The PDK used here is ASAP7 with modified .lib files: the timing, capacitance and power values were changed, while the .lef, .gds and wire RC files are unchanged. All results below are for the modified .lib, and differ from what the original PDK gives.

[src/rtl/calc_pkg.sv]
// ---------------------------------------------------------------------------
// calc_pkg
// Shared types and constants for the sequential BCD calculator:
//   - state_t  : controller states
//   - opcode_t : latched arithmetic operation
//   - SEG_*    : active-low 7-segment patterns for the special glyphs
//   - nbcd()   : number of BCD digits needed for an unsigned value of a
//                given bit width
// ---------------------------------------------------------------------------
package calc_pkg;

  typedef enum logic [2:0] {
    IDLE = 3'd0,
    CALC = 3'd1,
    MUL  = 3'd2,
    CONV = 3'd3,
    DONE = 3'd4
  } state_t;

  typedef enum logic [1:0] {
    OP_ADD = 2'd0,
    OP_SUB = 2'd1,
    OP_MUL = 2'd2
  } opcode_t;

  localparam logic [6:0] SEG_BLANK = 7'b1111111;
  localparam logic [6:0] SEG_MINUS = 7'b0111111;
  localparam logic [6:0] SEG_E     = 7'b0000110;
  localparam logic [6:0] SEG_ZERO  = 7'b1000000;

  // Decimal digit count of the largest res_w-bit value (2^res_w - 1).
  // This equals ceil(res_w*log10(2)) because 2^n is never a power of ten.
  function automatic int nbcd(input int res_w);
    longint unsigned v;
    int              n;
    v = (64'd1 << res_w) - 64'd1;
    n = 1;
    while (v >= 64'd10) begin
      v = v / 64'd10;
      n = n + 1;
    end
    return n;
  endfunction

endpackage

[src/rtl/seg7_dec.sv]
// ---------------------------------------------------------------------------
// seg7_dec
// 4-bit BCD to active-low 7-segment decoder (segment order g..a, MSB = g).
// Codes above 9 decode to a blank digit.
//   i_bcd : BCD digit value
//   o_seg : active-low segment pattern
// ---------------------------------------------------------------------------
module seg7_dec
  import calc_pkg::*;
(
  input  logic [3:0] i_bcd,
  output logic [6:0] o_seg
);

  // Digit lookup
  always_comb begin
    o_seg = SEG_BLANK;
    case (i_bcd)
      4'd0:    o_seg = 7'b1000000;
      4'd1:    o_seg = 7'b1111001;
      4'd2:    o_seg = 7'b0100100;
      4'd3:    o_seg = 7'b0110000;
      4'd4:    o_seg = 7'b0011001;
      4'd5:    o_seg = 7'b0010010;
      4'd6:    o_seg = 7'b0000010;
      4'd7:    o_seg = 7'b1111000;
      4'd8:    o_seg = 7'b0000000;
      4'd9:    o_seg = 7'b0010000;
      default: o_seg = SEG_BLANK;
    endcase
  end

endmodule

[src/rtl/calc_bcd_seq.sv]
// ---------------------------------------------------------------------------
// calc_bcd_seq
// Sequential switch calculator. A key press latches A = SW[2*OP_W-1:OP_W]
// and B = SW[OP_W-1:0], performs add / signed-magnitude subtract / shift-add
// multiply, converts the magnitude to BCD with a bit-serial double-dabble
// and shows it on DIGITS active-low 7-segment displays.
//
// Ports:
//   CLOCK_50 : system clock
//   reset    : synchronous, active-high reset
//   SW       : operands (A upper half, B lower half)
//   KEY      : active-low buttons, 0 add, 1 sub, 2 mul, 3 clear
//   LEDR     : binary result magnitude
//   neg      : result is negative
//   ovf      : result does not fit on the display
//   busy     : operation in progress
//   HEX      : active-low segments, digit i on HEX[7*i+6:7*i]
//
// Build option: define LEADING_ZERO_BLANK_EN to blank leading zeros and
// place the minus sign just left of the most significant digit. Without it
// every digit shows a value and the minus sign sits on the top digit.
// ---------------------------------------------------------------------------
module calc_bcd_seq
  import calc_pkg::*;
#(
  parameter int OP_W   = 5,
  parameter int DIGITS = 4
) (
  input  logic                  CLOCK_50,
  input  logic                  reset,
  input  logic [2*OP_W-1:0]     SW,
  input  logic [3:0]            KEY,
  output logic [2*OP_W-1:0]     LEDR,
  output logic                  neg,
  output logic                  ovf,
  output logic                  busy,
  output logic [7*DIGITS-1:0]   HEX
);

  localparam int RES_W = 2 * OP_W;
  localparam int NBCD  = nbcd(RES_W);
  localparam int CNT_W = $clog2(RES_W + 1);

  localparam logic [CNT_W-1:0] MUL_LAST  = CNT_W'(OP_W - 1);
  localparam logic [CNT_W-1:0] CONV_LAST = CNT_W'(RES_W - 1);

  localparam logic [7*DIGITS-1:0] HEX_RESET = {{(7*(DIGITS-1)){1'b1}}, SEG_ZERO};
  localparam logic [7*DIGITS-1:0] HEX_ERR   = {{(7*(DIGITS-1)){1'b1}}, SEG_E};

  // key path
  logic [3:0]        r_key_s1;
  logic [3:0]        r_key_s2;
  logic [3:0]        r_key_prev;
  logic [3:0]        w_press;
  logic              w_clear;
  logic              w_start;
  opcode_t           w_op_sel;

  // control / datapath
  state_t            r_state;
  state_t            w_state_next;
  logic [OP_W-1:0]   r_a;
  logic [OP_W-1:0]   r_b;
  opcode_t           r_op;
  logic [CNT_W-1:0]  r_cnt;
  logic [RES_W-1:0]  r_mag;
  logic [RES_W-1:0]  r_mcand;
  logic [OP_W-1:0]   r_mplier;
  logic              r_sign;
  logic [RES_W-1:0]  r_bin;
  logic [4*NBCD-1:0] r_bcd;

  logic [RES_W-1:0]  w_a_ext;
  logic [RES_W-1:0]  w_b_ext;
  logic [RES_W-1:0]  w_calc_mag;
  logic              w_calc_neg;
  logic [RES_W-1:0]  w_mul_acc;
  logic [4*NBCD-1:0] w_bcd_adj;
  logic [4*NBCD-1:0] w_bcd_shift;

  // display
  logic [3:0]           w_dig [DIGITS];
  logic [6:0]           w_seg [DIGITS];
  int                   w_nd;
  logic                 w_ovf;
  logic [7*DIGITS-1:0]  w_hex_val;
  logic [7*DIGITS-1:0]  w_hex;

  // registered outputs
  logic [RES_W-1:0]     r_ledr;
  logic                 r_neg;
  logic                 r_ovf;
  logic                 r_busy;
  logic [7*DIGITS-1:0]  r_hex;

  // ------------------------------------------------------------------------
  // Key input path
  // ------------------------------------------------------------------------

  // Two-flop synchroniser plus one delay stage for falling-edge detection
  always_ff @(posedge CLOCK_50) begin
    if (reset) begin
      r_key_s1   <= 4'hF;
      r_key_s2   <= 4'hF;
      r_key_prev <= 4'hF;
    end else begin
      r_key_s1   <= KEY;
      r_key_s2   <= r_key_s1;
      r_key_prev <= r_key_s2;
    end
  end

  // A press is the synchronised level going 1 -> 0
  assign w_press = r_key_prev & ~r_key_s2;
  assign w_clear = w_press[3];
  assign w_start = |w_press[2:0];

  // Opcode priority KEY0 > KEY1 > KEY2 (KEY3 is handled ahead of this)
  always_comb begin
    w_op_sel = OP_ADD;
    if (w_press[0]) begin
      w_op_sel = OP_ADD;
    end else if (w_press[1]) begin
      w_op_sel = OP_SUB;
    end else if (w_press[2]) begin
      w_op_sel = OP_MUL;
    end else begin
      w_op_sel = OP_ADD;
    end
  end

  // ------------------------------------------------------------------------
  // Controller
  // ------------------------------------------------------------------------

  // State register
  always_ff @(posedge CLOCK_50) begin
    if (reset) begin
      r_state <= IDLE;
    end else begin
      r_state <= w_state_next;
    end
  end

  // Next-state logic; clear overrides everything
  always_comb begin
    w_state_next = r_state;
    if (w_clear) begin
      w_state_next = IDLE;
    end else begin
      case (r_state)
        IDLE: begin
          if (w_start) begin
            w_state_next = (w_op_sel == OP_MUL) ? MUL : CALC;
          end else begin
            w_state_next = IDLE;
          end
        end
        CALC: w_state_next = CONV;
        MUL: begin
          if (r_cnt == MUL_LAST) begin
            w_state_next = CONV;
          end else begin
            w_state_next = MUL;
          end
        end
        CONV: begin
          if (r_cnt == CONV_LAST) begin
            w_state_next = DONE;
          end else begin
            w_state_next = CONV;
          end
        end
        DONE:    w_state_next = IDLE;
        default: w_state_next = IDLE;
      endcase
    end
  end

  // ------------------------------------------------------------------------
  // Arithmetic
  // ------------------------------------------------------------------------

  assign w_a_ext = {{OP_W{1'b0}}, r_a};
  assign w_b_ext = {{OP_W{1'b0}}, r_b};

  // Add, or subtract as sign + magnitude
  always_comb begin
    w_calc_mag = w_a_ext + w_b_ext;
    w_calc_neg = 1'b0;
    if (r_op == OP_SUB) begin
      if (r_a < r_b) begin
        w_calc_mag = w_b_ext - w_a_ext;
        w_calc_neg = 1'b1;
      end else begin
        w_calc_mag = w_a_ext - w_b_ext;
        w_calc_neg = 1'b0;
      end
    end else begin
      w_calc_mag = w_a_ext + w_b_ext;
      w_calc_neg = 1'b0;
    end
  end

  // One shift-add step: add the shifted multiplicand when the current
  // multiplier LSB is set
  assign w_mul_acc = r_mplier[0] ? (r_mag + r_mcand) : r_mag;

  // Double-dabble correction: every nibble >= 5 gets +3 before the shift
  always_comb begin
    w_bcd_adj = r_bcd;
    for (int i = 0; i < NBCD; i++) begin
      if (r_bcd[4*i +: 4] >= 4'd5) begin
        w_bcd_adj[4*i +: 4] = r_bcd[4*i +: 4] + 4'd3;
      end else begin
        w_bcd_adj[4*i +: 4] = r_bcd[4*i +: 4];
      end
    end
  end

  assign w_bcd_shift = {w_bcd_adj[4*NBCD-2:0], r_bin[RES_W-1]};

  // Datapath registers: operand latch, multiply, BCD conversion
  always_ff @(posedge CLOCK_50) begin
    if (reset || w_clear) begin
      r_a      <= {OP_W{1'b0}};
      r_b      <= {OP_W{1'b0}};
      r_op     <= OP_ADD;
      r_cnt    <= {CNT_W{1'b0}};
      r_mag    <= {RES_W{1'b0}};
      r_mcand  <= {RES_W{1'b0}};
      r_mplier <= {OP_W{1'b0}};
      r_sign   <= 1'b0;
      r_bin    <= {RES_W{1'b0}};
      r_bcd    <= {(4*NBCD){1'b0}};
    end else begin
      case (r_state)
        IDLE: begin
          if (w_start) begin
            r_a      <= SW[2*OP_W-1:OP_W];
            r_b      <= SW[OP_W-1:0];
            r_op     <= w_op_sel;
            r_cnt    <= {CNT_W{1'b0}};
            r_mag    <= {RES_W{1'b0}};
            r_mcand  <= {{OP_W{1'b0}}, SW[2*OP_W-1:OP_W]};
            r_mplier <= SW[OP_W-1:0];
            r_sign   <= 1'b0;
          end
        end
        CALC: begin
          r_mag  <= w_calc_mag;
          r_sign <= w_calc_neg;
          r_bin  <= w_calc_mag;
          r_bcd  <= {(4*NBCD){1'b0}};
          r_cnt  <= {CNT_W{1'b0}};
        end
        MUL: begin
          r_mag    <= w_mul_acc;
          r_mcand  <= r_mcand << 1;
          r_mplier <= r_mplier >> 1;
          if (r_cnt == MUL_LAST) begin
            // Hand the final product straight to the converter
            r_bin <= w_mul_acc;
            r_bcd <= {(4*NBCD){1'b0}};
            r_cnt <= {CNT_W{1'b0}};
          end else begin
            r_cnt <= r_cnt + {{(CNT_W-1){1'b0}}, 1'b1};
          end
        end
        CONV: begin
          r_bin <= r_bin << 1;
          r_bcd <= w_bcd_shift;
          if (r_cnt == CONV_LAST) begin
            r_cnt <= {CNT_W{1'b0}};
          end else begin
            r_cnt <= r_cnt + {{(CNT_W-1){1'b0}}, 1'b1};
          end
        end
        DONE: begin
          r_cnt <= {CNT_W{1'b0}};
        end
        default: begin
          r_cnt <= {CNT_W{1'b0}};
        end
      endcase
    end
  end

  // ------------------------------------------------------------------------
  // Display formatting
  // ------------------------------------------------------------------------

  // Decoder inputs; digits beyond the BCD register width read as zero
  for (genvar g = 0; g < DIGITS; g++) begin : g_digit
    if (g < NBCD) begin : g_live
      assign w_dig[g] = r_bcd[4*g +: 4];
    end else begin : g_pad
      assign w_dig[g] = 4'd0;
    end
    seg7_dec u_seg7_dec (
      .i_bcd (w_dig[g]),
      .o_seg (w_seg[g])
    );
  end

  // Number of significant digits (at least one, so zero shows as '0')
  always_comb begin
    w_nd = 1;
    for (int i = 0; i < NBCD; i++) begin
      if (r_bcd[4*i +: 4] != 4'd0) begin
        w_nd = i + 1;
      end else begin
        w_nd = w_nd;
      end
    end
  end

`ifdef LEADING_ZERO_BLANK_EN
  // Significant digits only; minus sign immediately left of them
  always_comb begin
    w_ovf     = (w_nd + (r_sign ? 1 : 0)) > DIGITS;
    w_hex_val = {(7*DIGITS){1'b1}};
    for (int g = 0; g < DIGITS; g++) begin
      if (g < w_nd) begin
        w_hex_val[7*g +: 7] = w_seg[g];
      end else if ((g == w_nd) && r_sign) begin
        w_hex_val[7*g +: 7] = SEG_MINUS;
      end else begin
        w_hex_val[7*g +: 7] = SEG_BLANK;
      end
    end
  end
`else
  // Fixed-width display; the top digit is given up to the minus sign
  always_comb begin
    w_ovf     = 1'b0;
    w_hex_val = {(7*DIGITS){1'b1}};
    for (int i = 0; i < NBCD; i++) begin
      if ((r_bcd[4*i +: 4] != 4'd0) &&
          ((i >= DIGITS) || (r_sign && (i >= DIGITS - 1)))) begin
        w_ovf = 1'b1;
      end else begin
        w_ovf = w_ovf;
      end
    end
    for (int g = 0; g < DIGITS; g++) begin
      if (r_sign && (g == DIGITS - 1)) begin
        w_hex_val[7*g +: 7] = SEG_MINUS;
      end else begin
        w_hex_val[7*g +: 7] = w_seg[g];
      end
    end
  end
`endif

  assign w_hex = w_ovf ? HEX_ERR : w_hex_val;

  // Output registers, loaded once per operation in DONE
  always_ff @(posedge CLOCK_50) begin
    if (reset || w_clear) begin
      r_ledr <= {RES_W{1'b0}};
      r_neg  <= 1'b0;
      r_ovf  <= 1'b0;
      r_busy <= 1'b0;
      r_hex  <= HEX_RESET;
    end else begin
      r_busy <= (w_state_next != IDLE);
      if (r_state == DONE) begin
        r_ledr <= r_mag;
        r_neg  <= r_sign;
        r_ovf  <= w_ovf;
        r_hex  <= w_hex;
      end
    end
  end

  assign LEDR = r_ledr;
  assign neg  = r_neg;
  assign ovf  = r_ovf;
  assign busy = r_busy;
  assign HEX  = r_hex;

endmodule
[config.mk]
export PLATFORM = asap7
export DESIGN_NAME = calc_bcd_seq
export DESIGN_NICKNAME = d
export VERILOG_FILES = /design/src/rtl/calc_pkg.sv /design/src/rtl/seg7_dec.sv /design/src/rtl/calc_bcd_seq.sv
export SDC_FILE = /design/constraint.sdc
export NUM_CORES = 1
export LEC_CHECK = 0
export ABC_AREA = 1
export BC_NLDM_LIB_FILES = /design/modified/asap7sc7p5t_AO_RVT_FF_nldm_211120.lib /design/modified/asap7sc7p5t_INVBUF_RVT_FF_nldm_220122.lib /design/modified/asap7sc7p5t_OA_RVT_FF_nldm_211120.lib /design/modified/asap7sc7p5t_SIMPLE_RVT_FF_nldm_211120.lib /design/modified/asap7sc7p5t_SEQ_RVT_FF_nldm_220123.lib
export BUFFER_PORTS_ARGS = -buffer_cell BUFx2_ASAP7_75t_R
export CAP_MARGIN = 5
export CORE_MARGIN = 3
export CORE_UTILIZATION = 55
export CORNER = BC
export CTS_BUF_LIST = BUFx4_ASAP7_75t_R BUFx8_ASAP7_75t_R
export CTS_CLUSTER_SIZE = 40
export DETAILED_ROUTE_END_ITERATION = 8
export GPL_TIMING_DRIVEN = 0
export PLACE_DENSITY = 0.82
export SYNTH_ARGS = -nofsm -noshare
export SYNTH_HDL_FRONTEND = slang
export SYNTH_HIERARCHICAL = 1
export SYNTH_MINIMUM_KEEP_SIZE = 0
export SYNTH_SLANG_ARGS = --single-unit
[constraint.sdc]
# times in ps, capacitances in fF
create_clock -name CLOCK_50 -period 1660 [get_ports CLOCK_50]
set_input_delay 332 -clock CLOCK_50 [delete_from_list [all_inputs] [get_ports CLOCK_50]]
set_output_delay 332 -clock CLOCK_50 [all_outputs]
set_load 1 [all_outputs]
[asap7_excerpts/config.mk]
# From asap7/config.mk (excerpt)
# The design's config.mk overrides what is set with ?=.
export DONT_USE_CELLS          = *x1p*_ASAP7* *xp*_ASAP7*
export DONT_USE_CELLS          += SDF* ICG*
export IO_PLACER_H             ?= M4
export IO_PLACER_V             ?= M5
export PLACE_DENSITY ?= 0.60
export MIN_ROUTING_LAYER       ?= M2
export MIN_CLK_ROUTING_LAYER   ?= M4
export MAX_ROUTING_LAYER       ?= M7
[asap7_excerpts/tech.lef]
# From asap7/lef/asap7_tech_1x_201209.lef (excerpt)
LAYER M1
  TYPE ROUTING ;
  DIRECTION VERTICAL ;
  PITCH 0.036 ;
  WIDTH 0.018 ;
END M1
LAYER M2
  TYPE ROUTING ;
  DIRECTION HORIZONTAL ;
  WIDTH 0.018 ;
  PITCH 0.045 0.036 ;
END M2
LAYER M3
  TYPE ROUTING ;
  DIRECTION VERTICAL ;
  PITCH 0.036 ;
  WIDTH 0.018 ;
END M3
LAYER M4
  TYPE ROUTING ;
  DIRECTION HORIZONTAL ;
  PITCH 0.048 ;
  WIDTH 0.024 ;
END M4
LAYER M5
  TYPE ROUTING ;
  DIRECTION VERTICAL ;
  PITCH 0.048 ;
  WIDTH 0.024 ;
END M5
LAYER M6
  TYPE ROUTING ;
  DIRECTION HORIZONTAL ;
  PITCH 0.064 ;
  WIDTH 0.032 ;
END M6
LAYER M7
  TYPE ROUTING ;
  DIRECTION VERTICAL ;
  PITCH 0.064 ;
  WIDTH 0.032 ;
  TYPE ROUTING ;
  DIRECTION VERTICAL ;
END M7
# From asap7/lef/asap7sc7p5t_28_R_1x_220121a.lef (excerpt)
SITE asap7sc7p5t
  CLASS CORE ;
  SIZE 0.054 BY 0.270 ;
END asap7sc7p5t
[asap7_excerpts/setRC.tcl]
# From asap7/setRC.tcl (excerpt)
# kohm/um and fF/um, for estimates until the routed wires are extracted.
set_layer_rc -layer M2 -resistance 4.62311E-02 -capacitance 1.84542E-01
set_layer_rc -layer M3 -resistance 3.63251E-02 -capacitance 1.53955E-01
set_layer_rc -layer M4 -resistance 2.03083E-02 -capacitance 1.89434E-01
set_layer_rc -layer M5 -resistance 1.93005E-02 -capacitance 1.71593E-01
set_layer_rc -layer M6 -resistance 1.18619E-02 -capacitance 1.76146E-01
set_layer_rc -layer M7 -resistance 1.25311E-02 -capacitance 1.47030E-01
set_wire_rc -signal -resistance 3.23151E-02 -capacitance 1.73323E-01
set_wire_rc -clock -resistance 5.13971E-02 -capacitance 1.44549E-01
[asap7_excerpts/modified/cells.lib]
/* Modified .lib (not the original ASAP7 values) */
/* Excerpt of the modified library that the flow read. It holds, for a selection of cell families,
   the type with the most instances after synthesis of the first run. It also covers part of the
   worst setup path after layout of the first run. Delay tables are given for some arcs of that
   path, cut to the rows and columns near its slews and loads. Where several tables fit an arc's
   edges, the slowest sets its delay; tables that set no delay on this path are left out. The other
   tables are samples, cut to their first index points. All files have the units and conditions of
   the first. Other cells, attributes and tables are omitted. */
/* /design/modified/asap7sc7p5t_AO_RVT_FF_nldm_211120.lib (modified) */
library (asap7sc7p5t_AO_RVT_FF_nldm_211120) {
  delay_model : table_lookup;
  capacitive_load_unit (1,ff);
  leakage_power_unit : "1pW";
  time_unit : "1ps";
  voltage_unit : "1V";
  input_threshold_pct_fall : 50;
  input_threshold_pct_rise : 50;
  nom_voltage : 0.77;
  output_threshold_pct_fall : 50;
  output_threshold_pct_rise : 50;
  slew_lower_threshold_pct_fall : 10;
  slew_lower_threshold_pct_rise : 10;
  slew_upper_threshold_pct_fall : 90;
  slew_upper_threshold_pct_rise : 90;
  lu_table_template (delay_template_7x7_x1) {
    variable_1 : input_net_transition;
    variable_2 : total_output_net_capacitance;
  }
  cell (AO21x1_ASAP7_75t_R) {
    area : 0.08748;
    leakage_power () {
      value : 43.468;
    }
    pin (Y) {
      direction : output;
      function : "(A1 * A2) + (B)";
    }
    pin (A1) {
      direction : input;
      capacitance : 0.81221;
    }
    pin (A2) {
      direction : input;
      capacitance : 0.830767;
    }
    pin (B) {
      direction : input;
      capacitance : 0.831147;
    }
  }
  cell (AO221x1_ASAP7_75t_R) {
    area : 0.1458;
    pin (Y) {
      direction : output;
      function : "(A1 * A2) + (B1 * B2) + (C)";
      timing () {
        related_pin : "B1";
        timing_sense : positive_unate;
        timing_type : combinational;
        when : "(A1 * !A2 * B2 * !C)";
        cell_fall (delay_template_7x7_x1) {
          index_1 ("20, 40, 80");
          index_2 ("0.72, 1.44, 2.88");
          values ( \
            "39.9904, 44.3978, 51.7827", \
            "47.8162, 52.3023, 59.9378", \
            "58.6752, 63.3339, 70.9652" \
          );
        }
      }
    }
    pin (A1) {
      direction : input;
      capacitance : 0.686961;
    }
    pin (A2) {
      direction : input;
      capacitance : 0.642178;
    }
    pin (B1) {
      direction : input;
      capacitance : 0.74727;
    }
    pin (B2) {
      direction : input;
      capacitance : 0.704238;
    }
    pin (C) {
      direction : input;
      capacitance : 0.70008;
    }
  }
}
/* /design/modified/asap7sc7p5t_INVBUF_RVT_FF_nldm_220122.lib (modified) */
library (asap7sc7p5t_INVBUF_RVT_FF_nldm_211120) {
  lu_table_template (delay_template_7x7_x1) {
    variable_1 : input_net_transition;
    variable_2 : total_output_net_capacitance;
  }
  power_lut_template (power_template_7x7_x1) {
    variable_1 : input_transition_time;
    variable_2 : total_output_net_capacitance;
  }
  cell (BUFx2_ASAP7_75t_R) {
    area : 0.0729;
    leakage_power () {
      value : 66.1037;
    }
    pin (Y) {
      direction : output;
      function : "A";
      timing () {
        related_pin : "A";
        timing_sense : positive_unate;
        timing_type : combinational;
        cell_fall (delay_template_7x7_x1) {
          index_1 ("40, 80");
          index_2 ("5.76, 11.52");
          values ( \
            "48.7329, 60.4034", \
            "60.2768, 72.2704" \
          );
        }
      }
    }
    pin (A) {
      direction : input;
      capacitance : 0.525108;
    }
  }
  cell (INVx1_ASAP7_75t_R) {
    area : 0.04374;
    leakage_power () {
      value : 16.9604;
    }
    pin (Y) {
      direction : output;
      function : "!A";
      timing () {
        related_pin : "A";
        timing_sense : negative_unate;
        timing_type : combinational;
        cell_rise (delay_template_7x7_x1) {
          index_1 ("20, 40");
          index_2 ("1.44, 2.88");
          values ( \
            "18.834, 26.2011", \
            "25.0795, 34.9483" \
          );
        }
      }
      internal_power () {
        related_pin : "A";
        rise_power (power_template_7x7_x1) {
          index_1 ("5, 10");
          index_2 ("0.72, 1.44");
          values ( \
            "0.13738, 0.141489", \
            "0.132274, 0.134746" \
          );
        }
      }
    }
    pin (A) {
      direction : input;
      capacitance : 0.615344;
    }
  }
}
/* /design/modified/asap7sc7p5t_OA_RVT_FF_nldm_211120.lib (modified) */
library (asap7sc7p5t_OA_RVT_FF_nldm_211120) {
  lu_table_template (delay_template_7x7_x1) {
    variable_1 : input_net_transition;
    variable_2 : total_output_net_capacitance;
  }
  cell (OA21x2_ASAP7_75t_R) {
    area : 0.10206;
    leakage_power () {
      value : 111.289;
    }
    pin (Y) {
      direction : output;
      function : "(A1 * B) + (A2 * B)";
      timing () {
        related_pin : "A2";
        timing_sense : positive_unate;
        timing_type : combinational;
        cell_fall (delay_template_7x7_x1) {
          index_1 ("20, 40, 80");
          index_2 ("1.44, 2.88");
          values ( \
            "35.3377, 39.3978", \
            "43.124, 47.3532", \
            "54.3638, 58.8028" \
          );
        }
      }
    }
    pin (A1) {
      direction : input;
      capacitance : 0.686376;
    }
    pin (A2) {
      direction : input;
      capacitance : 0.719824;
    }
    pin (B) {
      direction : input;
      capacitance : 0.706316;
    }
  }
}
/* /design/modified/asap7sc7p5t_SIMPLE_RVT_FF_nldm_211120.lib (modified) */
library (asap7sc7p5t_SIMPLE_RVT_FF_nldm_250407) {
  lu_table_template (delay_template_7x7) {
    variable_1 : input_net_transition;
    variable_2 : total_output_net_capacitance;
  }
  power_lut_template (power_template_7x7) {
    variable_1 : input_transition_time;
    variable_2 : total_output_net_capacitance;
  }
  cell (AND2x2_ASAP7_75t_R) {
    area : 0.08748;
    cell_leakage_power : 59.4032;
    leakage_power () {
      value : 59.4032;
    }
    pin (Y) {
      direction : output;
      function : "(A * B)";
      timing () {
        related_pin : "A";
        timing_sense : positive_unate;
        timing_type : combinational;
        cell_rise (delay_template_7x7) {
          index_1 ("5, 10");
          index_2 ("1.44, 2.88, 5.76");
          values ( \
            "28.8798, 33.8249, 42.3552", \
            "30.8075, 35.7478, 44.2669" \
          );
        }
      }
    }
    pin (A) {
      direction : input;
      capacitance : 0.616424;
    }
    pin (B) {
      direction : input;
      capacitance : 0.628942;
    }
  }
  cell (FAx1_ASAP7_75t_R) {
    area : 0.20412;
    cell_leakage_power : 141.067;
    leakage_power () {
      value : 141.067;
    }
    pin (CON) {
      direction : output;
      function : "(!A * !B) + (!A * !CI) + (!B * !CI)";
      timing () {
        related_pin : "B";
        timing_sense : negative_unate;
        timing_type : combinational;
        when : "(A * !CI)";
        cell_fall (delay_template_7x7) {
          index_1 ("40, 80, 160");
          index_2 ("1.44, 2.88");
          values ( \
            "36.9026, 47.1745", \
            "46.6098, 60.0259", \
            "58.6954, 76.3619" \
          );
        }
      }
    }
    pin (SN) {
      direction : output;
      function : "(A * B * !CI) + (A * !B * CI) + (!A * B * CI) + (!A * !B * !CI)";
    }
    pin (A) {
      direction : input;
      capacitance : 2.4315;
    }
    pin (B) {
      direction : input;
      capacitance : 2.66796;
    }
    pin (CI) {
      direction : input;
      capacitance : 1.96504;
    }
  }
  cell (NAND2x1_ASAP7_75t_R) {
    area : 0.08748;
    cell_leakage_power : 43.8137;
    leakage_power () {
      value : 43.8137;
    }
    pin (Y) {
      direction : output;
      function : "(!A) + (!B)";
      timing () {
        related_pin : "A";
        timing_sense : negative_unate;
        timing_type : combinational;
        cell_rise (delay_template_7x7) {
          index_1 ("5, 10, 20");
          index_2 ("0.72, 1.44");
          values ( \
            "13.6487, 17.1727", \
            "16.5334, 20.0784", \
            "21.638, 25.856" \
          );
        }
      }
    }
    pin (A) {
      direction : input;
      capacitance : 1.17609;
    }
    pin (B) {
      direction : input;
      capacitance : 1.1778;
    }
  }
  cell (NOR2x1_ASAP7_75t_R) {
    area : 0.08748;
    cell_leakage_power : 25.6888;
    leakage_power () {
      value : 25.6888;
    }
    pin (Y) {
      direction : output;
      function : "(!A * !B)";
      timing () {
        related_pin : "B";
        timing_sense : negative_unate;
        timing_type : combinational;
        cell_fall (delay_template_7x7) {
          index_1 ("20, 40");
          index_2 ("1.44, 2.88");
          values ( \
            "14.0546, 19.2007", \
            "17.8558, 24.6091" \
          );
        }
      }
      internal_power () {
        related_pin : "B";
        rise_power (power_template_7x7) {
          index_1 ("5, 10");
          index_2 ("0.72, 1.44");
          values ( \
            "0.507016, 0.518733", \
            "0.493989, 0.503706" \
          );
        }
      }
    }
    pin (A) {
      direction : input;
      capacitance : 1.1657;
    }
    pin (B) {
      direction : input;
      capacitance : 1.18148;
    }
  }
  cell (OR4x1_ASAP7_75t_R) {
    area : 0.10206;
    cell_leakage_power : 52.5834;
    leakage_power () {
      value : 52.5834;
    }
    pin (Y) {
      direction : output;
      function : "(A) + (B) + (C) + (D)";
      timing () {
        related_pin : "A";
        timing_sense : positive_unate;
        timing_type : combinational;
        cell_rise (delay_template_7x7) {
          index_1 ("5, 10");
          index_2 ("0.72, 1.44, 2.88");
          values ( \
            "14.4995, 17.4933, 23.1078", \
            "16.5712, 19.5686, 25.1996" \
          );
        }
      }
    }
    pin (A) {
      direction : input;
      capacitance : 0.860578;
    }
    pin (B) {
      direction : input;
      capacitance : 0.803875;
    }
    pin (C) {
      direction : input;
      capacitance : 0.802158;
    }
    pin (D) {
      direction : input;
      capacitance : 0.82588;
    }
  }
  cell (XOR2x2_ASAP7_75t_R) {
    area : 0.16038;
    cell_leakage_power : 108.827;
    leakage_power () {
      value : 108.827;
    }
    pin (Y) {
      direction : output;
      function : "(A * !B) + (!A * B)";
      timing () {
        related_pin : "A";
        timing_sense : positive_unate;
        timing_type : combinational;
        when : "!B";
        cell_fall (delay_template_7x7) {
          index_1 ("10, 20");
          index_2 ("2.88, 5.76, 11.52");
          values ( \
            "43.8912, 52.0228, 66.1718", \
            "49.9824, 58.1084, 72.2479" \
          );
        }
      }
    }
    pin (A) {
      direction : input;
      capacitance : 1.20495;
    }
    pin (B) {
      direction : input;
      capacitance : 1.30891;
    }
  }
}
/* /design/modified/asap7sc7p5t_SEQ_RVT_FF_nldm_220123.lib (modified) */
library (asap7sc7p5t_SEQ_RVT_FF_nldm_220123) {
  lu_table_template (delay_template_7x7) {
    variable_1 : input_net_transition;
    variable_2 : total_output_net_capacitance;
  }
  power_lut_template (passive_power_template_7x1) {
    variable_1 : input_transition_time;
  }
  cell (DFFHQNx1_ASAP7_75t_R) {
    area : 0.2916;
    leakage_power () {
      value : 167.275;
    }
    pin (QN) {
      direction : output;
      function : "IQN";
      timing () {
        related_pin : "CLK";
        timing_sense : non_unate;
        timing_type : rising_edge;
        cell_fall (delay_template_7x7) {
          index_1 ("10, 20");
          index_2 ("2.88, 5.76, 11.52");
          values ( \
            "60.7639, 73.2551, 94.0708", \
            "64.5849, 77.0802, 97.9386" \
          );
        }
      }
    }
    pin (CLK) {
      direction : input;
      capacitance : 0.50635;
      internal_power () {
        when : "(!D * !QN)";
        fall_power (passive_power_template_7x1) {
          index_1 ("5, 10, 20");
          values ( \
            "0.525555, 0.521313, 0.517537" \
          );
        }
      }
    }
    pin (D) {
      direction : input;
      capacitance : 0.602709;
    }
    ff (IQN,IQNN) {
      clocked_on : "CLK";
      next_state : "!D";
    }
  }
}
(results with the modified .lib)
# --- The excerpt's cells in the synthesized netlist of the first run ---
synth_cells_by_type:
  columns: ["cell", "count", "area_um2"]
  rows:
  - ["NOR2x1", 203, 17.758]
  - ["INVx1", 173, 7.567]
  - ["DFFHQNx1", 124, 36.158]
  - ["OA21x2", 68, 6.940]
  - ["NAND2x1", 50, 4.374]
  - ["AND2x2", 44, 3.849]
  - ["AO21x1", 42, 3.674]
  - ["BUFx2", 28, 2.041]
  - ["OR4x1", 11, 1.123]
  - ["XOR2x2", 10, 1.604]
  - ["FAx1", 7, 1.429]
  - ["AO221x1", 2, 0.292]
  - ["other types (29)", 224, 27.950]
  - ["total", 986, 114.759]

# --- Slew, load and delay along the final worst setup path of the first run ---
# Extracted parasitics: loads include the wires, and delays are computed at the effective capacitance, not at the whole load.
layout_path_start:
  path_type: "reg-to-reg"
  launch_clock_arrival_ps: 99.7
layout_path_arcs:
  columns: ["cell", "arc", "edges", "input_wire_delay_ps", "input_transition_ps", "fanout", "output_load_fF", "cell_delay_ps"]
  rows:
  - ["DFFHQNx1", "CLK to QN", "rise to fall", 0.0, 19.8, 3, 6.23, 78.3]
  - ["BUFx2", "A to Y", "fall to fall", 0.2, 58.9, 6, 7.55, 57.7]
  - ["INVx1", "A to Y", "fall to rise", 0.3, 39.6, 1, 2.70, 33.5]
  - ["FAx1", "B to CON", "rise to fall", 0.2, 41.8, 2, 1.78, 39.8]
  - ["AO221x1", "B1 to Y", "fall to fall", 0.1, 49.3, 1, 2.08, 58.2]
  - ["FAx1", "CI to CON", "fall to rise", 0.2, 28.6, 1, 0.57, 28.9]
  - ["BUFx2", "A to Y", "rise to rise", 0.0, 50.2, 6, 6.04, 47.9]
  - ["INVx1", "A to Y", "rise to fall", 0.6, 37.3, 4, 3.87, 34.1]
  - ["OA21x2", "A2 to Y", "fall to fall", 0.2, 45.3, 1, 0.85, 42.8]
  - ["OA21x2", "B to Y", "fall to fall", 0.1, 12.9, 1, 0.88, 23.6]
  - ["AO21x1", "B to Y", "fall to fall", 0.1, 12.5, 1, 1.24, 31.6]
  - ["XOR2x2", "A to Y", "fall to fall", 0.1, 18.6, 2, 3.05, 49.4]
  - ["NOR2x1", "B to Y", "fall to rise", 0.6, 25.5, 1, 1.69, 16.6]
  - ["NOR2x1", "B to Y", "rise to fall", 0.3, 25.3, 1, 1.56, 15.4]
  - ["NOR2x1", "B to Y", "fall to rise", 0.2, 20.2, 1, 0.92, 12.2]
layout_path_end:
  arrival_time_ps: 673.1
  required_time_ps: 1744.2
  path_slack_ps: 1071.2

(results with the modified .lib)
==> results of run 1 <==
[where the power goes]
group	internal (uW)	total, uW	switching, uW
Sequential	83.8	87.0	3.14
Clock	39.9	82.1	42.3
Combinational	16.4	48.9	32.4
[how the worst max path moves through the flow]
stage	from	endpoint	slack, ps
6_report	r_b[1]$_SDFFE_PP0P_	r_bin[2]$_SDFFE_PP0P_	1071
5_1_grt	r_b[1]$_SDFFE_PP0P_	r_bin[2]$_SDFFE_PP0P_	1050
4_1_cts	r_b[1]$_SDFFE_PP0P_	r_bin[2]$_SDFFE_PP0P_	1071
3_5_place_dp	reset	busy$_SDFF_PP0_	1023
3_3_place_gp	reset	busy$_SDFF_PP0_	1024
2_1_floorplan	reset	busy$_SDFF_PP0_	1057
[registers in the layout, summed over array words and instances (netlist names), 2 cells and up]
| register | cells |
|---|---|
| r_key_s2 | 4 |
| r_mag | 10 |
| r_mcand | 10 |
| r_mplier | 5 |
| r_a | 5 |
| r_state | 3 |
| r_op | 2 |
| HEX | 28 |
| r_cnt | 4 |
| r_bcd | 16 |
| r_bin | 10 |
| LEDR | 10 |
| r_key_s1 | 4 |
| r_b | 5 |
| r_key_prev | 4 |
[cells by family (layout without fill, tap and decap cells)]
logic type               after synthesis  count (layout)  share of synthesized area
AND/OR/NAND/NOR                      403             403                      0.350
buffers and inverters                249             335                      0.123
AO/OA/AOI/OAI                        184             184                      0.173
flip-flops                           124             124                      0.315
XOR/XNOR                              14              14                     0.0196
adder cells (fa/ha/maj)               12              12                     0.0182
[synthesized netlist by cell type (all sizes together)]
cell type / number / area [um^2]
NOR2: 230 / 21.7
INV: 205 / 9.87
DFFHQN: 124 / 36.2
OA21: 68 / 6.94
NAND2: 60 / 5.83
AND2: 51 / 4.87
BUF: 44 / 4.29
AO21: 42 / 3.67
NOR3: 28 / 4.62
AO32: 18 / 2.10
OA211: 14 / 1.63
OAI21: 14 / 1.63
OR4: 12 / 1.24
OAI22: 10 / 1.46
XOR2: 10 / 1.60
AND3: 9 / 0.787
FA: 7 / 1.43
OR3: 7 / 0.612
AOI21: 6 / 0.700
AOI22: 6 / 0.875
MAJ: 5 / 0.656
OR2: 4 / 0.350
XNOR2: 4 / 0.642
AND4: 2 / 0.204
AO221: 2 / 0.292
OA22: 2 / 0.292
AO22: 1 / 0.131
AOI211: 1 / 0.175
[stage by stage]
| step | cells | hold slack, ps | total power [uW] | instance area [um^2] |
|---|---|---|---|---|
| 2_1_floorplan | 986 | 47.4 | 133 | 115 |
| 3_3_place_gp | 1145 | 47.6 | 139 | 122 |
| 3_5_place_dp | 1145 | 47.7 | 139 | 122 |
| 4_1_cts | 1176 | 44.6 | 219 | 126 |
| 5_1_grt | 1176 | 46.0 | 225 | 126 |
| 6_report | 1176 | 44.2 | 218 | 126 |
[area by class of cell]
type | instances | area [um^2] | area share
Multi-Input combinational cell | 613 | 64.4 | 0.510
Inverter | 205 | 9.87 | 0.0781
Sequential cell | 124 | 36.2 | 0.286
Timing Repair Buffer | 55 | 4.01 | 0.0317
Tap cell | 104 | 3.03 | 0.0240
Clock inverter | 6 | 0.452 | 0.00358
Clock buffer | 25 | 4.08 | 0.0323
Buffer | 44 | 4.29 | 0.0339
[worst max-delay path, cell delays in order, from the launching register on]
cell	delay, ps
DFFHQNx1	78
BUFx2	58
INVx1	34
FAx1	40
AO221x1	58
FAx1	29
BUFx2	48
INVx1	34
OA21x2	43
OA21x2	24
AO21x1	32
XOR2x2	49
NOR2x1	17
NOR2x1	15
NOR2x1	12
[routing by layer]
layer | share of wire | up-vias | routed length [um] | global-route usage
M1 | - | 3187 | - | -
M5 | 0.022 | 0 | 46 | 0.0142
M2 | 0.39 | 3998 | 805 | 0.129
M7 | 0 | - | 0 | 0
M3 | 0.50 | 315 | 1030 | 0.128
M6 | 0 | 0 | 0 | 0
M4 | 0.085 | 41 | 175 | 0.0217
==> results.py, run 1 <==
metrics = {
    "cells_and_area": {
        "layout.cells.most_common": "NOR2x1",
        "fin_util": 0.624,
        "fill_cells": 1056,
        "drive_gt1_frac": 0.335,
        "syn2layout_area_growth_pct": 10.1,
        "final_cell_mix": "NOR2x1, INVx1, DFFHQNx1, BUFx2, OA21x2",
        "nNetsFinal": 1083,
        "num_antenna_cells": 0,
    },
    "worst_setup_path": {
        "rr_endpoint": "r_bin[2]$_SDFFE_PP0P_",
        "r2r_cells": 14,
        "reg2reg_slack_ps": 1071,
        "rr_startpoint": "r_b[1]$_SDFFE_PP0P_",
        "path_class": "flip-flop to flip-flop",
        "crit_arrival_ps": 673,
        "crit_path_end_kind": "flip-flop",
        "cp-start-kind": "flip-flop",
        "cp.required_ps": 1744,
        "cp_max_fo": 6,
    },
    "clocking": {
        "root_buffer": "BUFx4",
        "cts_resized": 0,
        "cts_made_buffers": 17,
        "clk_pin_slew_ps": 20,
        "holdBufCountCts": 0,
        "cts_tree": "built",
        "clockBufferDepth": 2,
        "insertion_delay_ps": 100,
        "cts.htree.levels": 4,
        "postCtsSetupRepairBufs": 0,
        "cts_num_sinks": 124,
    },
    "floorplanning": {
        "core_um2": 202,
        "start_util": 0.567,
        "die_h_um": 20.4,
        "num_rows": 52,
        "dieArea_um2": 418,
        "num_io_pins": 57,
        "die_w_um": 20.4,
    },
    "global_routing": {
        "grt-ovfl-total": 0,
        "grt_pass1_vias": 7172,
        "grt_max_degree": 17,
        "grt_pass1_wl_um": 3320,
        "grtUsageTotal": 0.0607,
    },
    "drt": {
        "routedWlPerCell_um": 1.75,
        "drt_iter0_drc": 164,
        "ant_nets": 0,
        "routed_via_density": 6.41,
        "post-route-drc-count": 0,
        "drtPass1Iterations": 4,
        "routed_wl_um": 2060,
        "num_vias": 7541,
    },
    "synthesis": {
        "synth_cells": 986,
        "yosysSeqAreaShare": 0.315,
        "avgSynthCellArea_um2": 0.116,
        "ys_ff_latch": 124,
        "syn-cell-area_um2": 115,
        "ys_types": 41,
        "yosys_warnings": 36,
        "syn_nets": 1009,
    },
    "sta": {
        "worst_clock_skew_ps": 5.06,
        "fin_setup_tns_ps": 0,
        "drv_slew": 0,
        "finalCriticalPeriod_ps": 589,
        "setup_viol": 0,
        "fmax_mhz": 1700,
        "hold_viol_final": 0,
        "finalWorstSetupSlack_ps": 1071,
        "relSlewSlack": 0.633,
        "rsz0062_at_grt": "false",
        "finalCritPeriodShare": 0.355,
        "tightest_slew_ps": 117,
    },
    "placement": {
        "place_congestion": 0.560,
        "portBuffers": 55,
        "hpwlAfterDp_um": 1640,
        "pre_cts_slack_ps": 1023,
    },
    "power": {
        "power.leakage_uw": 0.0674,
        "ir_worst_vdd_uv": 590,
        "cellPowerDensity_nw_per_um2": 1730,
    },
    "worst_hold_path": {
        "hold_path.startpoint": "r_key_s1[0]$_SDFF_PP1_",
        "holdPathStages": 1,
        "min_path_type": "flip-flop to flip-flop",
        "hold_path_end": "r_key_s2[0]$_SDFF_PP1_",
    },
    "flow_run": {
        "drv_cap": 0,
    },
    "outcome": {
        "status": "completed",
    },
}
Note: power is estimated with default switching activity, not from simulation.
==> run 2: changes to the inputs <==
- clock period: 1660 -> 570 ps (I/O delays scaled with it)
(results with the modified .lib)
==> run 2 against run 1 <==
Effect of this change: sequential share of layout area is essentially flat; critical endpoint unchanged; global-route usage is essentially flat; die area is the same; core utilization grew 0.086 points; critical path depth grew 2; hold slack lost 14 ps; first-iteration DRC count grew 0.61%; highest routed layer unchanged.
==> results.py, run 2 (synthesis gave the netlist of run 1 again) <==
metrics = {
    "cells_and_area": {
        "drive_gt1_frac": 0.339,
        "num_antenna_cells": 0,
        "fill_cells": 1050,
        "largest_reg_flops": 28,
        "final_cell_mix": "NOR2x1, INVx1, DFFHQNx1, BUFx2, OA21x2",
        "fin_util": 0.625,
        "finish.instance_area_um2": 127,
        "layout.cells.most_common": "NOR2x1",
        "syn2layout_area_growth_pct": 10.2,
        "nNetsFinal": 1084,
        "finalNonFillerCells": 1177,
    },
    "power": {
        "power.switching_uw": 227,
        "p_comb_frac": 0.226,
        "total_power_uw": 637,
        "p_sw_frac": 0.357,
        "cellPowerDensity_nw_per_um2": 5030,
        "power_frac_seq": 0.399,
        "ir_worst_vdd_uv": 1720,
        "clkPwrFrac": 0.375,
        "power.leakage_uw": 0.0677,
        "internal-power_uw": 410,
    },
    "clocking": {
        "cts_made_buffers": 17,
        "clockBufferDepth": 2,
        "insertion_delay_ps": 100,
        "holdBufCountCts": 0,
        "clk_pin_slew_ps": 21,
        "cts_num_sinks": 124,
        "root_buffer": "BUFx4",
        "cts_tree": "built",
        "cts.htree.levels": 4,
    },
    "drt": {
        "drtPass1Iterations": 3,
        "routed_wl_um": 2060,
        "post-route-drc-count": 0,
        "num_vias": 7522,
        "routedWlPerCell_um": 1.75,
        "ant_nets": 0,
        "drt_iter0_drc": 165,
        "routed_via_density": 6.39,
    },
    "worst_setup_path": {
        "cp-start-kind": "flip-flop",
        "rr_endpoint": "r_bin[2]$_SDFFE_PP0P_",
        "crit_path_end_kind": "flip-flop",
        "cp_max_fo": 4,
        "r2r_cells": 16,
        "cp.required_ps": 654,
        "rr_startpoint": "r_b[2]$_SDFFE_PP0P_",
        "path_class": "flip-flop to flip-flop",
        "reg2reg_slack_ps": 26,
        "startpoint": "r_b[2]$_SDFFE_PP0P_",
        "crit_arrival_ps": 628,
    },
    "placement": {
        "place_congestion": 0.560,
        "placed_cell_area_um2": 122,
        "hpwlAfterDp_um": 1640,
        "place_inst": 1145,
        "portBuffers": 55,
    },
    "global_routing": {
        "grtUsageTotal": 0.0607,
        "gr-usage-m2": 0.129,
        "top_usage_layer": "M2",
        "grt_pass1_wl_um": 3320,
        "grt-ovfl-total": 0,
        "use_m3": 0.128,
        "grt_max_degree": 17,
        "grt_pass1_vias": 7164,
        "m4_usage": 0.0217,
    },
    "sta": {
        "tightest_slew_ps": 118,
        "setup_viol": 0,
        "hold_viol_final": 0,
        "relSlewSlack": 0.630,
        "finalCritPeriodShare": 0.954,
        "fin_setup_tns_ps": 0,
        "drv_slew": 0,
        "fmax_mhz": 1840,
        "rsz0062_at_grt": "false",
        "worst_clock_skew_ps": 4.90,
        "finalCriticalPeriod_ps": 544,
    },
    "floorplanning": {
        "start_util": 0.567,
        "num_rows": 52,
        "die_w_um": 20.4,
        "num_io_pins": 57,
        "dieArea_um2": 418,
        "core_um2": 202,
        "die_h_um": 20.4,
    },
    "flow_run": {
        "drv_cap": 0,
    },
    "outcome": {
        "status": "completed",
    },
    "worst_hold_path": {
        "hold_path.startpoint": "KEY[0]",
        "min_path_type": "primary input to flip-flop",
        "holdPathStages": 3,
        "hold_path_end": "r_key_s1[0]$_SDFF_PP1_",
    },
}
-- run 2: cell count changes in the layout (fill, tap and decap cells not counted), sizes merged --
cell	previous run	this run
BUF	124	125
-- run 2: area by class of cell --
cell class | count | area (um^2) | share of cell area
Buffer | 43 | 4.23 | 0.0334
Clock buffer | 25 | 4.08 | 0.0323
Clock inverter | 6 | 0.452 | 0.00357
Inverter | 205 | 9.89 | 0.0781
Multi-Input combinational cell | 613 | 64.4 | 0.509
Sequential cell | 124 | 36.2 | 0.286
Tap cell | 104 | 3.03 | 0.0240
Timing Repair Buffer | 57 | 4.18 | 0.0331
-- run 2: per-layer routing --
| layer | wire (um) | part of all wire | vias to the layer above |
|---|---|---|---|
| M7 | 0 | 0 | - |
| M6 | 0 | 0 | 0 |
| M5 | 46 | 0.022 | 0 |
| M4 | 170 | 0.083 | 40 |
| M3 | 1030 | 0.50 | 270 |
| M2 | 807 | 0.39 | 4023 |
| M1 | - | - | 3189 |
-- run 2: through the flow --
stage | hold WS (ps) | worst slack, ps
3_3_place_gp | 47.6 | -11.4
5_1_grt | 24.2 | 7.62
6_report | 30.4 | 26.4
3_5_place_dp | 47.7 | -14.9
2_1_floorplan | 47.4 | 12.7
4_1_cts | 27.0 | 1.26
-- run 2: critical path, cell delays in order, from the launching register on --
cell and delay [ps]:
DFFHQNx2 73, INVx1 20, NOR2x1 27, NOR2x1 28, INVx1 31, NOR2x1 18
AO221x1 47, FAx1 30, BUFx3 36, INVx1 25, OA21x2 40, OA21x2 23
AO21x1 32, XOR2x2 49, NOR2x1 16, NOR2x1 15, NOR2x1 12
-- run 2: what timing repair did --
action | in CTS | in global routing
pin swaps | 0 | 2
setup buffers | 0 | 2
hold endpoints to repair | 0 | 0
gates resized for setup | 2 | 3
setup endpoints to repair | 2 | 2
-- run 2: how the worst max path moves through the flow --
stage	slack, ps	end	cells past startpoint
floorplan	13	r_mag[2]$_SDFFE_PP0P_	14
global placement	-11	r_mag[2]$_SDFFE_PP0P_	14
detailed placement	-15	r_bin[2]$_SDFFE_PP0P_	14
CTS	1	r_bin[2]$_SDFFE_PP0P_	15
global route	8	r_bin[2]$_SDFFE_PP0P_	16
finish	26	r_bin[2]$_SDFFE_PP0P_	16
-- run 2: power by group through the flow --
stage	combinational (uW)	clock [uW]	sequential (uW)
final	144	239	254
after detailed placement	142	0	263
after global placement	141	0	263
after floorplan	126	0	262
after CTS	142	241	254
after global routing	150	252	254
==> run 3: changes to the inputs <==
- ABC_CLOCK_PERIOD_IN_PS: unset -> 570
- HOLD_SLACK_MARGIN: unset -> 10.0
- SETUP_SLACK_MARGIN: unset -> 30.0
(results with the modified .lib)
==> run 3 against run 2 <==
Effect of this change: critical path depth is the same; register-to-register slack gained 29 ps; clock skew grew 0.46 ps; clock power shrank 3%; combinational power is essentially flat; critical endpoint is now r_mag[3]$_SDFFE_PP0P_; largest power group unchanged; highest routed layer unchanged.
==> results.py, run 3 (synthesis gave the netlist of run 1 again) <==
metrics = {
    "placement": {
        "hpwlAfterDp_um": 1610,
        "place_inst": 1145,
        "place_congestion": 0.552,
        "portBuffers": 55,
    },
    "worst_setup_path": {
        "cp-start-kind": "flip-flop",
        "path_class": "flip-flop to flip-flop",
        "crit_arrival_ps": 596,
        "cp_max_fo": 5,
        "cp.required_ps": 651,
        "crit_path_end_kind": "flip-flop",
    },
    "drt": {
        "routed_via_density": 6.41,
        "routed_wl_um": 2080,
        "wl_m3_um": 1040,
        "drt-m2-wl_um": 801,
        "drt_iter0_drc": 175,
        "routedWlPerCell_um": 1.76,
        "ant_nets": 0,
        "m4_length_um": 194,
        "drtPass1Iterations": 4,
        "post-route-drc-count": 0,
        "num_vias": 7586,
    },
    "sta": {
        "relSlewSlack": 0.633,
        "finalCriticalPeriod_ps": 515,
        "drv_slew": 0,
        "finalCritPeriodShare": 0.904,
        "rsz0062_at_grt": "false",
        "hold_viol_final": 0,
        "worst_clock_skew_ps": 5.36,
        "fin_setup_tns_ps": 0,
        "fmax_mhz": 1940,
        "setup_viol": 0,
        "tightest_slew_ps": 117,
    },
    "floorplanning": {
        "die_h_um": 20.4,
        "core_um2": 202,
        "num_io_pins": 57,
        "start_util": 0.567,
        "dieArea_um2": 418,
        "die_w_um": 20.4,
        "num_rows": 52,
    },
    "power": {
        "total_power_uw": 631,
        "cellPowerDensity_nw_per_um2": 4970,
        "power.leakage_uw": 0.0683,
        "ir_worst_vdd_uv": 1690,
    },
    "cells_and_area": {
        "multiInputGateArea_um2": 64.4,
        "syn2layout_area_growth_pct": 10.6,
        "finalNonFillerCells": 1184,
        "seq_area_um2": 36.2,
        "fill_cells": 1072,
        "drive_gt1_frac": 0.348,
        "largest_reg_flops": 28,
        "layout.cells.most_common": "NOR2x1",
        "fin_util": 0.627,
        "final_cell_mix": "NOR2x1, INVx1, DFFHQNx1, BUFx2, OA21x2",
        "nNetsFinal": 1091,
        "num_antenna_cells": 0,
    },
    "clocking": {
        "clk_pin_slew_ps": 20,
        "clockBufferDepth": 2,
        "cts.htree.levels": 4,
        "cts_tree": "built",
        "cts_num_sinks": 124,
        "holdBufCountCts": 0,
        "root_buffer": "BUFx4",
        "cts_made_buffers": 17,
        "insertion_delay_ps": 100,
    },
    "global_routing": {
        "grt_pass1_wl_um": 3350,
        "grt-ovfl-total": 0,
        "grtUsageTotal": 0.0612,
        "grt_max_degree": 17,
        "grt_pass1_vias": 7091,
    },
    "outcome": {
        "status": "completed",
    },
    "worst_hold_path": {
        "min_path_type": "primary input to flip-flop",
    },
    "flow_run": {
        "drv_cap": 0,
    },
}
run 3: cell types whose count changed in the layout (fill, tap and decap cells not counted), sizes merged:
cell	before	now
BUF	125	129
INV	211	214
run 3: stage by stage:
stage               worst slack, ps  hold WS [ps]  instance area [um^2]
global route                   36.4          25.1                   127
CTS                            36.4          28.6                   126
global placement               7.16          47.7                   122
detailed placement             2.81          48.2                   122
floorplan                      31.6          47.4                   115
finish                         54.9          30.8                   127
run 3: where the power goes:
group / switching (uW) / leakage (uW) / internal [uW] / total (uW)
clock network: 127 / 0.00254 / 104 / 231
logic: 96.4 / 0.0443 / 50.1 / 147
registers: 8.80 / 0.0215 / 244 / 253
total: 232 / 0.0683 / 399 / 631
run 3: path summary, 6_finish.rpt:
kind                                        startpoint                      to  slack, ps  cells past startpoint
worst min register to register  r_key_s1[0]$_SDFF_PP1_  r_key_s2[0]$_SDFF_PP1_         46                      1
worst max register to register     r_b[0]$_SDFFE_PP0P_   r_mag[3]$_SDFFE_PP0P_         55                     16
worst min-delay path                            KEY[1]  r_key_s1[1]$_SDFF_PP1_         31                      3
worst max-delay path               r_b[0]$_SDFFE_PP0P_   r_mag[3]$_SDFFE_PP0P_         55                     16
run 3: per-layer routing:
layer,share of wire,vias up,global-route usage
M6,0,0,0
M7,0,-,0
M2,0.39,4052,0.130
M4,0.093,43,0.0250
M5,0.023,0,0.0145
M3,0.50,288,0.127
M1,-,3203,-
run 3: timing repair:
action / 4_1_cts / 5_1_grt
endpoints found under the hold margin: 0 / 0
endpoints found under the setup margin: 2 / 2
gates resized for setup: 3 / 7
pin swaps: 1 / 4
setup buffers: 2 / 6
run 3: final cells by class:
cell class	instances	share of cell area
Tap cell	104	0.0239
Sequential cell	124	0.285
Clock buffer	22	0.0280
Multi-Input combinational cell	613	0.508
Buffer	44	0.0345
Clock inverter	9	0.00517
Timing Repair Buffer	63	0.0371
Inverter	205	0.0782
run 3: critical path: stages (launching register included):
cell and delay (ps):
DFFHQNx1 64, INVx1 24, NAND2x1 35, INVx2 24, FAx1 36, AO221x1 57, FAx1 26, BUFx3 38
BUFx3 31, OR3x1 35, NOR2x1 18, NOR3x1 19, NOR2x1 15, NOR2x1 20, NOR3x1 22, NOR2x1 16
NOR2x1 11
